`src/rtl/jtag_stream_ctrl_if.sv`:
```
// Byte stream and solver readback bundle between the JTAG controller and the downstream solver.
// The controller side (master) sources the inbound byte stream and consumes the result word.
interface jtag_stream_ctrl_if #(
    parameter int RESULT_WIDTH = 16
) ();

    logic [7:0]              in_data;
    logic                    in_valid;
    logic                    in_ready;
    logic [RESULT_WIDTH-1:0] result_data;
    logic                    result_valid;

    modport master (
        output in_data,
        output in_valid,
        input  in_ready,
        input  result_data,
        input  result_valid
    );

    modport slave (
        input  in_data,
        input  in_valid,
        output in_ready,
        output result_data,
        output result_valid
    );

endinterface

```
`src/rtl/jtag_stream_ctrl.sv`:
```
// BSCAN USER-register bridge: 8-bit DR scans push bytes into an inbound FIFO,
// longer scans read back the solver result LSB first on tdo.
module jtag_stream_ctrl #(
    parameter int FIFO_DEPTH   = 16,
    parameter int RESULT_WIDTH = 16
) (
    input  logic tck,
    input  logic rst_n,
    input  logic test_logic_reset,
    input  logic ir_is_user,
    input  logic capture_dr,
    input  logic shift_dr,
    input  logic update_dr,
    input  logic tdi,
    output logic tdo,
    output logic end_of_input,
    output logic overflow,
    jtag_stream_ctrl_if.master stream
);

    localparam int ADDR_W = $clog2(FIFO_DEPTH);
    localparam int PTR_W  = ADDR_W + 1;

    typedef enum logic [1:0] {
        IDLE,
        CAPTURE,
        SHIFT,
        UPDATE
    } scan_state_t;

    scan_state_t             state;
    logic [4:0]              bit_cnt;
    logic [7:0]              in_shift;
    logic [RESULT_WIDTH-1:0] out_shift;

    logic [7:0]       mem [FIFO_DEPTH];
    logic [PTR_W-1:0] wr_ptr;
    logic [PTR_W-1:0] rd_ptr;
    logic             eof_flag;
    logic             last_was_nl;

    logic in_scan;
    logic do_capture;
    logic do_shift;
    logic push_req;
    logic push_ok;
    logic pop;
    logic fifo_empty;
    logic fifo_full;

    // Shifts only count inside a scan that began with a capture, so a scan
    // interrupted by reset cannot reach a count of 8 and push a partial byte.
    assign in_scan    = (state == CAPTURE) || (state == SHIFT);
    assign do_capture = ir_is_user && capture_dr;
    assign do_shift   = ir_is_user && shift_dr && !capture_dr && in_scan;
    assign push_req   = ir_is_user && update_dr && in_scan && (bit_cnt == 5'd8);

    assign fifo_empty = (wr_ptr == rd_ptr);
    assign fifo_full  = (wr_ptr[PTR_W-1] != rd_ptr[PTR_W-1]) &&
                        (wr_ptr[ADDR_W-1:0] == rd_ptr[ADDR_W-1:0]);

    assign pop     = !fifo_empty && stream.in_ready;
    assign push_ok = push_req && (!fifo_full || pop) && !test_logic_reset;

    assign stream.in_valid = !fifo_empty;
    assign stream.in_data  = fifo_empty ? 8'h00 : mem[rd_ptr[ADDR_W-1:0]];
    assign end_of_input    = eof_flag && fifo_empty;
    assign tdo             = ir_is_user ? out_shift[0] : 1'b0;

    always_ff @(posedge tck or negedge rst_n) begin
        if (!rst_n) begin
            state     <= IDLE;
            bit_cnt   <= '0;
            in_shift  <= '0;
            out_shift <= '0;
        end else if (test_logic_reset) begin
            state     <= IDLE;
            bit_cnt   <= '0;
            in_shift  <= '0;
            out_shift <= '0;
        end else begin
            if (!ir_is_user) begin
                state <= IDLE;
            end else if (update_dr) begin
                state <= UPDATE;
            end else if (capture_dr) begin
                state <= CAPTURE;
            end else begin
                case (state)
                    IDLE:    state <= IDLE;
                    CAPTURE: state <= shift_dr ? SHIFT : CAPTURE;
                    SHIFT:   state <= SHIFT;
                    UPDATE:  state <= IDLE;
                    default: state <= IDLE;
                endcase
            end

            if (do_capture) begin
                bit_cnt   <= '0;
                out_shift <= stream.result_valid ? stream.result_data : '0;
            end else if (do_shift) begin
                bit_cnt   <= (bit_cnt == 5'd31) ? bit_cnt : bit_cnt + 5'd1;
                in_shift  <= {tdi, in_shift[7:1]};
                out_shift <= out_shift >> 1;
            end
        end
    end

    always_ff @(posedge tck) begin
        if (push_ok) begin
            mem[wr_ptr[ADDR_W-1:0]] <= in_shift;
        end
    end

    // The terminator is two consecutive accepted newlines; dropped bytes do not break the pair.
    always_ff @(posedge tck or negedge rst_n) begin
        if (!rst_n) begin
            wr_ptr      <= '0;
            rd_ptr      <= '0;
            eof_flag    <= 1'b0;
            last_was_nl <= 1'b0;
            overflow    <= 1'b0;
        end else if (test_logic_reset) begin
            wr_ptr      <= '0;
            rd_ptr      <= '0;
            eof_flag    <= 1'b0;
            last_was_nl <= 1'b0;
            overflow    <= 1'b0;
        end else begin
            if (push_ok) begin
                wr_ptr      <= wr_ptr + 1'b1;
                last_was_nl <= (in_shift == 8'h0A);
                if (last_was_nl && (in_shift == 8'h0A)) begin
                    eof_flag <= 1'b1;
                end
            end else if (push_req) begin
                overflow <= 1'b1;
            end
            if (pop) begin
                rd_ptr <= rd_ptr + 1'b1;
            end
        end
    end

endmodule
```
`src/flat_wrapper.sv`:
```
// flat-port wrapper written by rule: the top's interface ports become plain ports
module jtag_stream_ctrl_flat 
#(
    parameter int FIFO_DEPTH   = 16,
    parameter int RESULT_WIDTH = 16
)
  (tck, rst_n, test_logic_reset, ir_is_user, capture_dr, shift_dr, update_dr, tdi, tdo, end_of_input, overflow, stream_in_data, stream_in_valid, stream_in_ready, stream_result_data, stream_result_valid);
  jtag_stream_ctrl_if #(.RESULT_WIDTH(RESULT_WIDTH)) stream_i ();
  input  logic tck;
  input  logic rst_n;
  input  logic test_logic_reset;
  input  logic ir_is_user;
  input  logic capture_dr;
  input  logic shift_dr;
  input  logic update_dr;
  input  logic tdi;
  output logic tdo;
  output logic end_of_input;
  output logic overflow;
  output wire logic [$bits(stream_i.in_data)-1:0] stream_in_data;
  output wire logic [$bits(stream_i.in_valid)-1:0] stream_in_valid;
  input wire logic [$bits(stream_i.in_ready)-1:0] stream_in_ready;
  input wire logic [$bits(stream_i.result_data)-1:0] stream_result_data;
  input wire logic [$bits(stream_i.result_valid)-1:0] stream_result_valid;
  assign stream_in_data = stream_i.in_data;
  assign stream_in_valid = stream_i.in_valid;
  assign stream_i.in_ready = stream_in_ready;
  assign stream_i.result_data = stream_result_data;
  assign stream_i.result_valid = stream_result_valid;
  jtag_stream_ctrl #(.FIFO_DEPTH(FIFO_DEPTH), .RESULT_WIDTH(RESULT_WIDTH)) u_core (.tck(tck), .rst_n(rst_n), .test_logic_reset(test_logic_reset), .ir_is_user(ir_is_user), .capture_dr(capture_dr), .shift_dr(shift_dr), .update_dr(update_dr), .tdi(tdi), .tdo(tdo), .end_of_input(end_of_input), .overflow(overflow), .stream(stream_i));
endmodule
```
`config.mk`:
```
export PLATFORM = ihp-sg13g2
export DESIGN_NAME = jtag_stream_ctrl_flat
export DESIGN_NICKNAME = d
export VERILOG_FILES = /design/src/rtl/jtag_stream_ctrl_if.sv /design/src/rtl/jtag_stream_ctrl.sv /design/src/flat_wrapper.sv
export SDC_FILE = /design/constraint.sdc
export NUM_CORES = 1
export LEC_CHECK = 0
export BUFFER_PORTS_ARGS = -buffer_cell sg13g2_buf_1
export CAP_MARGIN = 20
export CORE_ASPECT_RATIO = 0.6
export CORE_UTILIZATION = 48
export CTS_BUF_LIST = sg13g2_buf_8
export DETAILED_ROUTE_END_ITERATION = 12
export PLACE_DENSITY_LB_ADDON = 0.25
export SLEW_MARGIN = 10
export SYNTH_ARGS = -nofsm -noshare
export SYNTH_HDL_FRONTEND = slang
export SYNTH_SLANG_ARGS = --single-unit
```
`constraint.sdc`:
```
create_clock -name tck -period 1.8 [get_ports tck]
set_clock_uncertainty 0.1 [all_clocks]
set_input_delay 0.36 -clock tck [delete_from_list [all_inputs] [get_ports tck]]
set_output_delay 0.36 -clock tck [all_outputs]
set_load 0.05 [all_outputs]
```
==> key figures, run 1 <==
Routing
  – Post-detailed-route via-to-cell ratio: roughly 6.1
  – Routed length on Metal4: 535 um
  – First-pass DRT Iterations: 4
  – Highest signal layer in the routed design: Metal5
  – DRC: 0
  – Metal2 wire length: 13930 um
  – Count of routing violations after the opening detailed-route iteration: about 200
  – Total length of routed Metal3 wires: 13710 um
  – Routed wire per std cell: 30.68 um
  – ANT nets after route: 0
  – Total Wirelength: 28200 um
  – Number of vias in the routed layout: 5643

Power and ir drop
  – Int Pwr: 7263 uW
  – Worst vdd rail ir drop: 0.004051 V
  – Clock group share of total power: between 30% and 40%
  – NetSw: 1277 uW
  – Part of the power in combinational logic: 1.6%
  – Flop pwr share: 61.2%
  – Switching Share: 14.95%
  – Power density normalized to cell area: 466.7 mW/mm^2
  – Total leakage power: 0.9342 uW

CTS
  – Clock net sink count: about 170
  – Clock insertion delay at the later pin of the skew report: 0.31 ns
  – CTS root buf: sg13g2_buf_8
  – CTS tree: built
  – Deepest clock path buffer count: 3
  – Count of H-tree levels built during CTS: 5
  – Number of buffers created by CTS: between 40 and 50
  – Hold bufs inserted after CTS: 0
  – Clock transition at the registers of the reported paths: 0.03 ns

Cells and area
  – Most common cell after layout, fill and taps aside: sg13g2_dfrbpq_1
  – Post-layout net count: 935
  – Ratio of cells with drive above 1 in the final layout: 14.47%
  – Synthesis-to-finish area growth: 20.39%
  – Highest-count cells in the layout ignoring fill and taps: sg13g2_dfrbpq_1, sg13g2_mux2_1, sg13g2_tiehi
  – Ant. Diodes: 0
  – Post-route cell area: about 0.018 mm^2

Die
  – Die footprint: 0.04575 mm^2
  – Initial standard-cell utilization of the core: roughly half
  – Core box area: 0.03122 mm^2
  – Chip Width: 264.7 um
  – I/O pin cnt: 38
  – Number of well taps: 0
  – # rows: 36
  – Die Span Y: around 170 um

Synthesis
  – Cells after synthesis: 660
  – Largest family of logic cells by synthesized area: multiplexers
  – Cell area after synthesis: 0.01520 mm^2
  – Post-synth top area share: between 50% and 60%
  – Commonest register cell after synthesis: sg13g2_dfrbpq_1
  – Number of unique standard cell types used by synthesis: 30
  – Proportion of synthesized area in mux cells: 24.03%
  – Synth area leader: sg13g2_dfrbpq_1
  – Mapped Avg Cell Area: 23.03 um^2
  – Complex-gate fraction of the synthesized area: 5.473%
  – Simple-gate share of the synthesized area: 8.106%
  – Share of the yosys chip area belonging to registers: 55.44%
  – Most area-consuming cells after synthesis: sg13g2_dfrbpq_1, sg13g2_mux2_1, sg13g2_mux4_1, sg13g2_a22oi_1, sg13g2_nand2_1
  – Count of yosys warnings during synthesis: 1
  – Flops & latches, synth: ~170
  – Share of the synthesized netlist area taken by xor and xnor gates: 0.6685%

Worst hold path
  – Min-Delay Path Class: input port to flop

Run status
  – Run status: finished, violations left
  – Violated checks: fanout limit, setup timing

Placement
  – Total of buffers placed on input and output ports: 37
  – Routability congestion estimate: 0.4868
  – Dpl hpwl: approximately 21000 um
  – Cell area after placement: 0.01665 mm^2

STA
  – Max_slew headroom: 83.56%
  – Peak Freq: between 500 and 600 MHz
  – Summed negative setup slack over all endpoints: -0.07272 ns
  – Number of max-fanout violations in the final report: 1
  – Crit share post-route: 101.6%
  – RSZ-0062 raised after global routing: true
  – Measured slew at the worst slew-check pin: 0.4123 ns
  – Max-slew violations: 0
  – Final hold viol count: 0
  – Total of endpoints with negative setup slack in the final report: 6
  – Worst setup margin: -0.02825 ns
  – Min Clock Period, post-route: about 1.8 ns

Worst setup path
  – Data required time at the worst endpoint: roughly 1.3 ns
  – Arrival time at the worst endpoint: 1.37 ns
  – Crit-path most repeated cell: sg13g2_buf_16
  – Cell type of the slowest stage on the worst timing path: sg13g2_mux4_1
  – Critical path class: flop to output pin
  – Critical path fanouts, max: 7
  – Crit path largest cell delay: 0.26 ns
  – Critical path startpoint category: flop
  – Chain of cells forming the critical path: buf_16 -> buf_16 -> mux4_1 -> a22oi_1 -> a21oi_2 -> buf_8
  – Type of destination of the critical path: output pin
  – Register-to-Register Setup Slack: 0.12 ns

Flow run
  – Max-cap violation count: 0

GRT
  – Global-route wire length before repair: 43880 um
  – Initial antenna violation count: 0
  – Number of global-route vias before repair: 6157
  – Pin count of the biggest net entering global routing: 17
  – Combined global-route utilization of all metal layers: under 10%
  – Final global-route overflow total: 0
layer usage:
layer	up-vias	global-route usage, %
Metal5	-	0
Metal4	6	0.06492
Metal3	114	14.71
Metal2	2622	18.44
Metal1	2901	-
state kept, by name (all words and copies together), names as in the netlist:
| signal | count |
|---|---|
| u_core.last_was_nl | 1 |
| u_core.bit_cnt | 5 |
| u_core.in_shift | 8 |
| u_core.mem | 128 |
| u_core.out_shift | 16 |
| u_core.rd_ptr | 5 |
| u_core.state | 2 |
| u_core.eof_flag | 1 |
| u_core.overflow | 1 |
| u_core.wr_ptr | 5 |
timing repair:
action	4_1_cts	5_1_grt
gates resized for setup	37	12
cloned	0	0
pin swaps	15	10
setup buffers	7	7
endpoints found under the setup margin	9	15
final timing paths:
check                                              endpoint                             start  depth (start not counted)
hold reg to reg            u_core.out_shift[14]$_DFFE_PN0P_  u_core.out_shift[14]$_DFFE_PN0P_                          2
max in group asynchronous       u_core.overflow$_DFFE_PN0P_                             rst_n                          3
setup reg to reg                u_core.mem[13][1]$_DFFE_PP_      u_core.rd_ptr[1]$_DFFE_PN0P_                          9
setup / recovery                          stream_in_data[7]      u_core.rd_ptr[0]$_DFFE_PN0P_                          6
hold / removal              u_core.out_shift[1]$_DFFE_PN0P_             stream_result_data[1]                          3
min in group asynchronous   u_core.out_shift[5]$_DFFE_PN0P_                             rst_n                          1
kinds of logic (layout without fill, tap and decap cells):
logic type                count (synthesis)  in the layout
DFF                                     172            172
muxes                                   165            165
and+or+nand+nor                         130            130
buffers and inverters                   100            232
AOI/OAI and AO/OA                        85             85
xor gates and xnor gates                  7              7
other                                     1            128
power by group through the flow:
stage | registers [uW] | clock network, uW | logic, uW
finish | 5220 | 3180 | 138
floorplan | 5260 | 0 | 81.8
detailed placement | 5270 | 0 | 131
global route | 5220 | 3370 | 157
CTS | 5220 | 3190 | 131
global placement | 5270 | 0 | 126
layout make-up:
cell class,count,area [um^2]
flip-flops and latches,172,8439
multi-input cells,387,5897
repair buffers,140,1642
fillers,1523,12920
clock inverters,12,65.32
clock buffers,49,1156
inverters,31,170.6
tie cells,128,929.0
worst max-delay path, delay by kind of cell, from the launching register on:
family | cells | cell delay, ns
AO/OA/AOI/OAI | 2 | 0.24
buffers and inverters | 3 | 0.32
flip-flops | 1 | 0.25
multiplexers | 1 | 0.26
metrics by stage:
step	util (%)	power, uW	hold WS [ns]	setup WS (ns)	cells
floorplan	-	5347	0.1649	0.05091	787
global route	58.61	8752	0.1048	-0.1323	919
detailed placement	53.32	5399	0.1799	-0.07374	845
global placement	53.32	5393	0.1793	-0.01586	845
CTS	58.11	8547	0.1097	-0.03905	913
finish	58.61	8541	0.1219	-0.02825	919
cells in the mapped netlist (all sizes together) (7+ instances only):
cell / n
dfrbpq: 172
nor4: 15
a21oi: 30
buf: 69
a22oi: 28
and2: 9
mux4: 33
o21ai: 24
nand4: 10
nand2: 39
mux2: 132
nor2: 20
nor2b: 11
inv: 31
nand3: 7
Power figures use the tool's default switching activity.
==> run 2, diff against run 1 <==
--- a/config.mk
+++ b/config.mk
@@ -12,6 +12,7 @@
 export CTS_BUF_LIST = sg13g2_buf_8
 export DETAILED_ROUTE_END_ITERATION = 12
 export PLACE_DENSITY_LB_ADDON = 0.25
+export SETUP_SLACK_MARGIN = 0.05
 export SLEW_MARGIN = 10
 export SYNTH_ARGS = -nofsm -noshare
 export SYNTH_HDL_FRONTEND = slang
==> key figures, run 2 (synthesized netlist as in run 1, its figures left out) <==
Run status
  – Run status: finished, violations left
  – Violated checks: fanout limit, setup timing

CTS
  – Count of H-tree levels built during CTS: 5 (unchanged)
  – Number of buffers created by CTS: 49 (unchanged)
  – Deepest clock path buffer count: 3 (unchanged)
  – Clock transition at the registers of the reported paths: 0.03 ns (about the same)
  – Clock net sink count: 172 (unchanged)
  – Hold bufs inserted after CTS: 0 (unchanged)
  – Clock insertion delay at the later pin of the skew report: 0.31 ns (about the same)
  – CTS root buf: sg13g2_buf_8
  – CTS tree: built

Routing
  – Routed wire per std cell: 30.81 um (+0.42%)
  – DRC: 0 (unchanged)
  – Count of routing violations after the opening detailed-route iteration: 231 (+15%)
  – Number of vias in the routed layout: 5688 (+0.80%)
  – ANT nets after route: 0 (unchanged)
  – First-pass DRT Iterations: 4 (unchanged)
  – Total Wirelength: 28380 um (+0.64%)
  – Post-detailed-route via-to-cell ratio: 6.176 (+0.58%)

Worst setup path
  – Arrival time at the worst endpoint: 1.37 ns (about the same)
  – Startpoint of the most critical register-to-register path: u_core.rd_ptr[1]$_DFFE_PN0P_
  – Launch point of the worst path: u_core.rd_ptr[0]$_DFFE_PN0P_
  – Data required time at the worst endpoint: 1.34 ns (about the same)
  – Register-to-Register Setup Slack: 0.12 ns (about the same)
  – Critical path class: flop to output pin
  – Critical path fanouts, max: 7 (unchanged)
  – Worst setup path endpoint: stream_in_data[7]
  – Worst reg2reg path endpoint: u_core.mem[9][6]$_DFFE_PP_
  – Critical path startpoint category: flop
  – Type of destination of the critical path: output pin
  – Worst R2R Path Depth: 9 (unchanged)

GRT
  – GR peak layer: Metal2
  – Fraction of Metal4 tracks used by global routing: 0.06492% (unchanged)
  – Number of global-route vias before repair: 6166 (+0.15%)
  – Final global-route overflow total: 0 (unchanged)
  – Global Route Metal2 Usage: 18.46% (+0.019 points)
  – Pin count of the biggest net entering global routing: 17 (unchanged)
  – Initial antenna violation count: 0 (unchanged)
  – Global-route wire length before repair: 43920 um (+0.10%)
  – Combined global-route utilization of all metal layers: 8.242% (about the same)
  – Metal3 Track Usage GR: 14.72% (about the same)

STA
  – Final hold viol count: 0 (unchanged)
  – Number of max-fanout violations in the final report: 1 (unchanged)
  – Max-slew violations: 0 (unchanged)
  – Peak Freq: 547.8 MHz (+0.15%)
  – Max_slew headroom: 83.05% (-0.51 points)
  – Measured slew at the worst slew-check pin: 0.4251 ns (+0.01277 ns)
  – Summed negative setup slack over all endpoints: -0.09675 ns (-0.02403 ns)
  – RSZ-0062 raised after global routing: true
  – Worst setup margin: -0.02553 ns (+0.002725 ns)
  – Min Clock Period, post-route: 1.826 ns (-0.002725 ns)
  – Crit share post-route: 101.4% (-0.15 points)
  – Total of endpoints with negative setup slack in the final report: 7 (+1)

Cells and area
  – Number of flip-flops in the largest register: 128 (unchanged)
  – Post-layout net count: 937 (+0.21%)
  – Ant. Diodes: 0 (unchanged)
  – Highest-count cells in the layout ignoring fill and taps: sg13g2_dfrbpq_1, sg13g2_mux2_1, sg13g2_tiehi
  – Synthesis-to-finish area growth: 20.70%
  – Most common cell after layout, fill and taps aside: sg13g2_dfrbpq_1
  – Ratio of cells with drive above 1 in the final layout: 14.77% (+0.29 points)

Power and ir drop
  – Total leakage power: 0.9330 uW (-0.13%)
  – Power consumption: 8539 uW (about the same)
  – Worst vdd rail ir drop: 0.004027 V (-0.59%)
  – Power density normalized to cell area: 465.4 mW/mm^2 (-0.28%)

Die
  – # rows: 36 (unchanged)
  – Initial standard-cell utilization of the core: 48.68% (unchanged)
  – I/O pin cnt: 38 (unchanged)
  – Die Span Y: 172.8 um (unchanged)
  – Die footprint: 0.04575 mm^2 (unchanged)
  – Chip Width: 264.7 um (unchanged)
  – Number of well taps: 0 (unchanged)
  – Core box area: 0.03122 mm^2 (unchanged)

Placement
  – Total of buffers placed on input and output ports: 37 (unchanged)
  – Dpl hpwl: 21030 um (unchanged)
  – Post-placement worst setup slack: -0.07374 ns (unchanged)
  – Routability congestion estimate: 0.4868 (unchanged)

Worst hold path
  – Min-Delay Path Class: input port to flop

Flow run
  – Max-cap violation count: 0 (unchanged)
==> run 2: critical path, stage by stage, from the launching register on <==
cell             delay [ns]
sg13g2_dfrbpq_2        0.25
sg13g2_buf_16          0.12
sg13g2_buf_16          0.08
sg13g2_mux4_1          0.26
sg13g2_a22oi_1         0.13
sg13g2_a21oi_2         0.11
sg13g2_buf_8           0.12
==> run 2: cell type report <==
type	count	area (um^2)
tie cells	128	929.0
repair buffers	142	1673
inverters	31	170.6
multi-input cells	387	5913
clock inverters	12	65.32
fillers	1517	12880
flip-flops and latches	172	8439
clock buffers	49	1156
==> run 2: repair_timing <==
| action | in CTS | in global routing |
|---|---|---|
| setup endpoints to repair | 10 | 18 |
| setup buffers | 8 | 8 |
| gates resized for setup | 37 | 19 |
| pin swaps | 15 | 14 |
==> run 2: layer usage <==
| layer | wire, um | up-vias | share of wire, % |
|---|---|---|---|
| Metal2 | 14050 | 2667 | 50 |
| Metal5 | 0 | - | 0 |
| Metal4 | 542 | 0 | 1.9 |
| Metal3 | 13780 | 115 | 49 |
| Metal1 | - | 2906 | - |
==> run 2: through the flow <==
stage          util [%]  hold slack [ns]  cell area [um^2]  instances
2_1_floorplan         -           0.1649             16140        787
3_3_place_gp      53.32           0.1793             16650        845
3_5_place_dp      53.32           0.1799             16650        845
4_1_cts           58.14           0.1097             18150        914
5_1_grt           58.76           0.1048             18350        921
6_report          58.76           0.1222             18350        921
==> run 2: how the worst min path moves through the flow <==
stage / start / to / cells after the start
2_1_floorplan: u_core.out_shift[14]$_DFFE_PN0P_ / u_core.out_shift[14]$_DFFE_PN0P_ / 2
3_3_place_gp: u_core.out_shift[14]$_DFFE_PN0P_ / u_core.out_shift[14]$_DFFE_PN0P_ / 2
3_5_place_dp: u_core.out_shift[14]$_DFFE_PN0P_ / u_core.out_shift[14]$_DFFE_PN0P_ / 2
4_1_cts: stream_result_data[1] / u_core.out_shift[1]$_DFFE_PN0P_ / 3
6_report: stream_result_data[1] / u_core.out_shift[1]$_DFFE_PN0P_ / 3
5_1_grt: stream_result_data[5] / u_core.out_shift[5]$_DFFE_PN0P_ / 3
==> run 2: power breakdown <==
group | internal (uW) | switching (uW) | total (uW)
clock network | 2010 | 1160 | 3180
logic | 38.7 | 99.7 | 139
registers | 5210 | 13.0 | 5220
total | 7260 | 1270 | 8540
==> run 3, diff against run 2 <==
--- a/config.mk
+++ b/config.mk
@@ -11,6 +11,7 @@
 export CORE_UTILIZATION = 48
 export CTS_BUF_LIST = sg13g2_buf_8
 export DETAILED_ROUTE_END_ITERATION = 12
+export MAX_ROUTING_LAYER = Metal4
 export PLACE_DENSITY_LB_ADDON = 0.25
 export SETUP_SLACK_MARGIN = 0.05
 export SLEW_MARGIN = 10
==> key figures, run 3 (synthesized netlist as in run 1, its figures left out) <==
Cells and area
  – Number of flip-flops in the largest register: 128 (unchanged)
  – Post-layout net count: 937 (unchanged)
  – Highest-count cells in the layout ignoring fill and taps: sg13g2_dfrbpq_1, sg13g2_mux2_1, sg13g2_tiehi
  – Synthesis-to-finish area growth: 20.70% (unchanged)
  – Sequential cell area: 0.008439 mm^2 (unchanged)
  – Combined area of the multi-input logic cells: 0.005913 mm^2 (unchanged)
  – Ratio of cells with drive above 1 in the final layout: 14.77% (unchanged)
  – Most common cell after layout, fill and taps aside: sg13g2_dfrbpq_1
  – Ant. Diodes: 0 (unchanged)
  – Fill cell instance count of the final layout: 1517 (unchanged)

GRT
  – Fraction of Metal4 tracks used by global routing: 0.06492% (unchanged)
  – Number of global-route vias before repair: 6206 (+0.65%)
  – Combined global-route utilization of all metal layers: 11.35% (+3.1 points)
  – Global-route wire length before repair: 44080 um (+0.36%)
  – Metal3 Track Usage GR: 14.72% (unchanged)
  – Pin count of the biggest net entering global routing: 17 (unchanged)
  – Initial antenna violation count: 0 (unchanged)
  – Global Route Metal2 Usage: 18.48% (+0.019 points)
  – GR peak layer: Metal2
  – Final global-route overflow total: 0 (unchanged)

STA
  – Worst setup margin: -0.02168 ns (+0.003849 ns)
  – Final hold viol count: 0 (unchanged)
  – RSZ-0062 raised after global routing: true
  – Max_slew headroom: 83.06% (about the same)
  – Number of max-fanout violations in the final report: 1 (unchanged)
  – Peak Freq: 548.9 MHz (+0.21%)
  – Total of endpoints with negative setup slack in the final report: 7 (unchanged)
  – Crit share post-route: 101.2% (-0.21 points)
  – Max-slew violations: 0 (unchanged)
  – Measured slew at the worst slew-check pin: 0.4247 ns (-0.0004003 ns)
  – Min Clock Period, post-route: 1.822 ns (-0.003849 ns)
  – Tightest hold margin: 0.1210 ns (-0.001264 ns)

CTS
  – Deepest clock path buffer count: 3 (unchanged)
  – Clock transition at the registers of the reported paths: 0.03 ns (about the same)
  – Count of H-tree levels built during CTS: 5 (unchanged)
  – Clock net sink count: 172 (unchanged)
  – Number of buffers created by CTS: 49 (unchanged)
  – CTS tree: built
  – CTS root buf: sg13g2_buf_8
  – Hold bufs inserted after CTS: 0 (unchanged)
  – Clock insertion delay at the later pin of the skew report: 0.31 ns (about the same)

Worst setup path
  – Worst setup path endpoint: stream_in_data[7]
  – Startpoint of the most critical register-to-register path: u_core.rd_ptr[1]$_DFFE_PN0P_
  – Critical path class: flop to output pin
  – Worst R2R Path Depth: 10 (+1)
  – Worst reg2reg path endpoint: u_core.mem[1][1]$_DFFE_PP_
  – Register-to-Register Setup Slack: 0.11 ns (about the same)
  – Critical path startpoint category: flop
  – Launch point of the worst path: u_core.rd_ptr[0]$_DFFE_PN0P_
  – Critical path fanouts, max: 7 (unchanged)
  – Type of destination of the critical path: output pin
  – Arrival time at the worst endpoint: 1.36 ns (about the same)
  – Data required time at the worst endpoint: 1.34 ns (about the same)

Die
  – I/O pin cnt: 38 (unchanged)
  – Die footprint: 0.04575 mm^2 (unchanged)
  – Initial standard-cell utilization of the core: 48.68% (unchanged)
  – Core box area: 0.03122 mm^2 (unchanged)
  – Die Span Y: 172.8 um (unchanged)
  – Chip Width: 264.7 um (unchanged)
  – # rows: 36 (unchanged)
  – Number of well taps: 0 (unchanged)

Worst hold path
  – Min-Delay Path Class: input port to flop

Power and ir drop
  – Total leakage power: 0.9330 uW (unchanged)
  – Power density normalized to cell area: 465.4 mW/mm^2 (about the same)
  – Worst vdd rail ir drop: 0.004029 V (about the same)

Placement
  – Routability congestion estimate: 0.6000 (+23%)
  – Total of buffers placed on input and output ports: 37 (unchanged)
  – Post-placement worst setup slack: -0.07374 ns (unchanged)
  – Dpl hpwl: 21030 um (unchanged)

Routing
  – ANT nets after route: 0 (unchanged)
  – Total Wirelength: 28390 um (about the same)
  – First-pass DRT Iterations: 4 (unchanged)
  – Count of routing violations after the opening detailed-route iteration: 257 (+11%)
  – DRC: 0 (unchanged)
  – Routed wire per std cell: 30.82 um (about the same)
  – Number of vias in the routed layout: 5674 (-0.25%)
  – Post-detailed-route via-to-cell ratio: 6.161 (-0.25%)

Run status
  – Run status: finished, violations left
  – Violated checks: fanout limit, setup timing

Flow run
  – Max-cap violation count: 0 (unchanged)
## run 3: per-layer routing
metal	wire (um)	share of wire, %	vias to the layer above
Metal1	-	-	2903
Metal4	669	2.4	0
Metal5	0	0	-
Metal3	13740	48	127
Metal2	13980	49	2644
## run 3: final cells by class
type / count / area share, %
Sequential cell: 172 / 46.00
Multi-Input combinational cell: 387 / 32.23
Timing Repair Buffer: 142 / 9.119
Clock buffer: 49 / 6.300
Tie cell: 128 / 5.064
Inverter: 31 / 0.9297
Clock inverter: 12 / 0.3560
## run 3: worst min path at each step
stage                                           from                               end  depth (start not counted)
floorplan           u_core.out_shift[14]$_DFFE_PN0P_  u_core.out_shift[14]$_DFFE_PN0P_                          2
global placement    u_core.out_shift[14]$_DFFE_PN0P_  u_core.out_shift[14]$_DFFE_PN0P_                          2
detailed placement  u_core.out_shift[14]$_DFFE_PN0P_  u_core.out_shift[14]$_DFFE_PN0P_                          2
CTS                            stream_result_data[1]   u_core.out_shift[1]$_DFFE_PN0P_                          3
global route                   stream_result_data[5]   u_core.out_shift[5]$_DFFE_PN0P_                          3
finish                         stream_result_data[1]   u_core.out_shift[1]$_DFFE_PN0P_                          3
## run 3: repair_timing
action,CTS,global route
setup buffers,8,8
pin swaps,15,14
setup endpoints to repair,10,18
gates resized for setup,37,19
## run 3: power breakdown
group | switching [uW] | internal, uW | total (uW)
registers | 13.3 | 5210 | 5220
clock network | 1160 | 2010 | 3180
logic | 100 | 38.7 | 139
## run 3: worst max-delay path, stage by stage (launching register included)
cell             delay, ns
sg13g2_dfrbpq_2       0.24
sg13g2_buf_16         0.11
sg13g2_buf_16         0.08
sg13g2_mux4_1         0.26
sg13g2_a22oi_1        0.13
sg13g2_a21oi_2        0.11
sg13g2_buf_8          0.11
## run 3: stage by stage
stage / util (%) / power (uW) / setup TNS (ns) / instance area, um^2 / cells
2_1_floorplan: - / 5347 / 0 / 16140 / 787
3_3_place_gp: 53.32 / 5393 / -0.08386 / 16650 / 845
3_5_place_dp: 53.32 / 5399 / -0.3225 / 16650 / 845
4_1_cts: 58.14 / 8547 / -0.2253 / 18150 / 914
5_1_grt: 58.76 / 8753 / -0.8195 / 18350 / 921
6_report: 58.76 / 8539 / -0.08778 / 18350 / 921
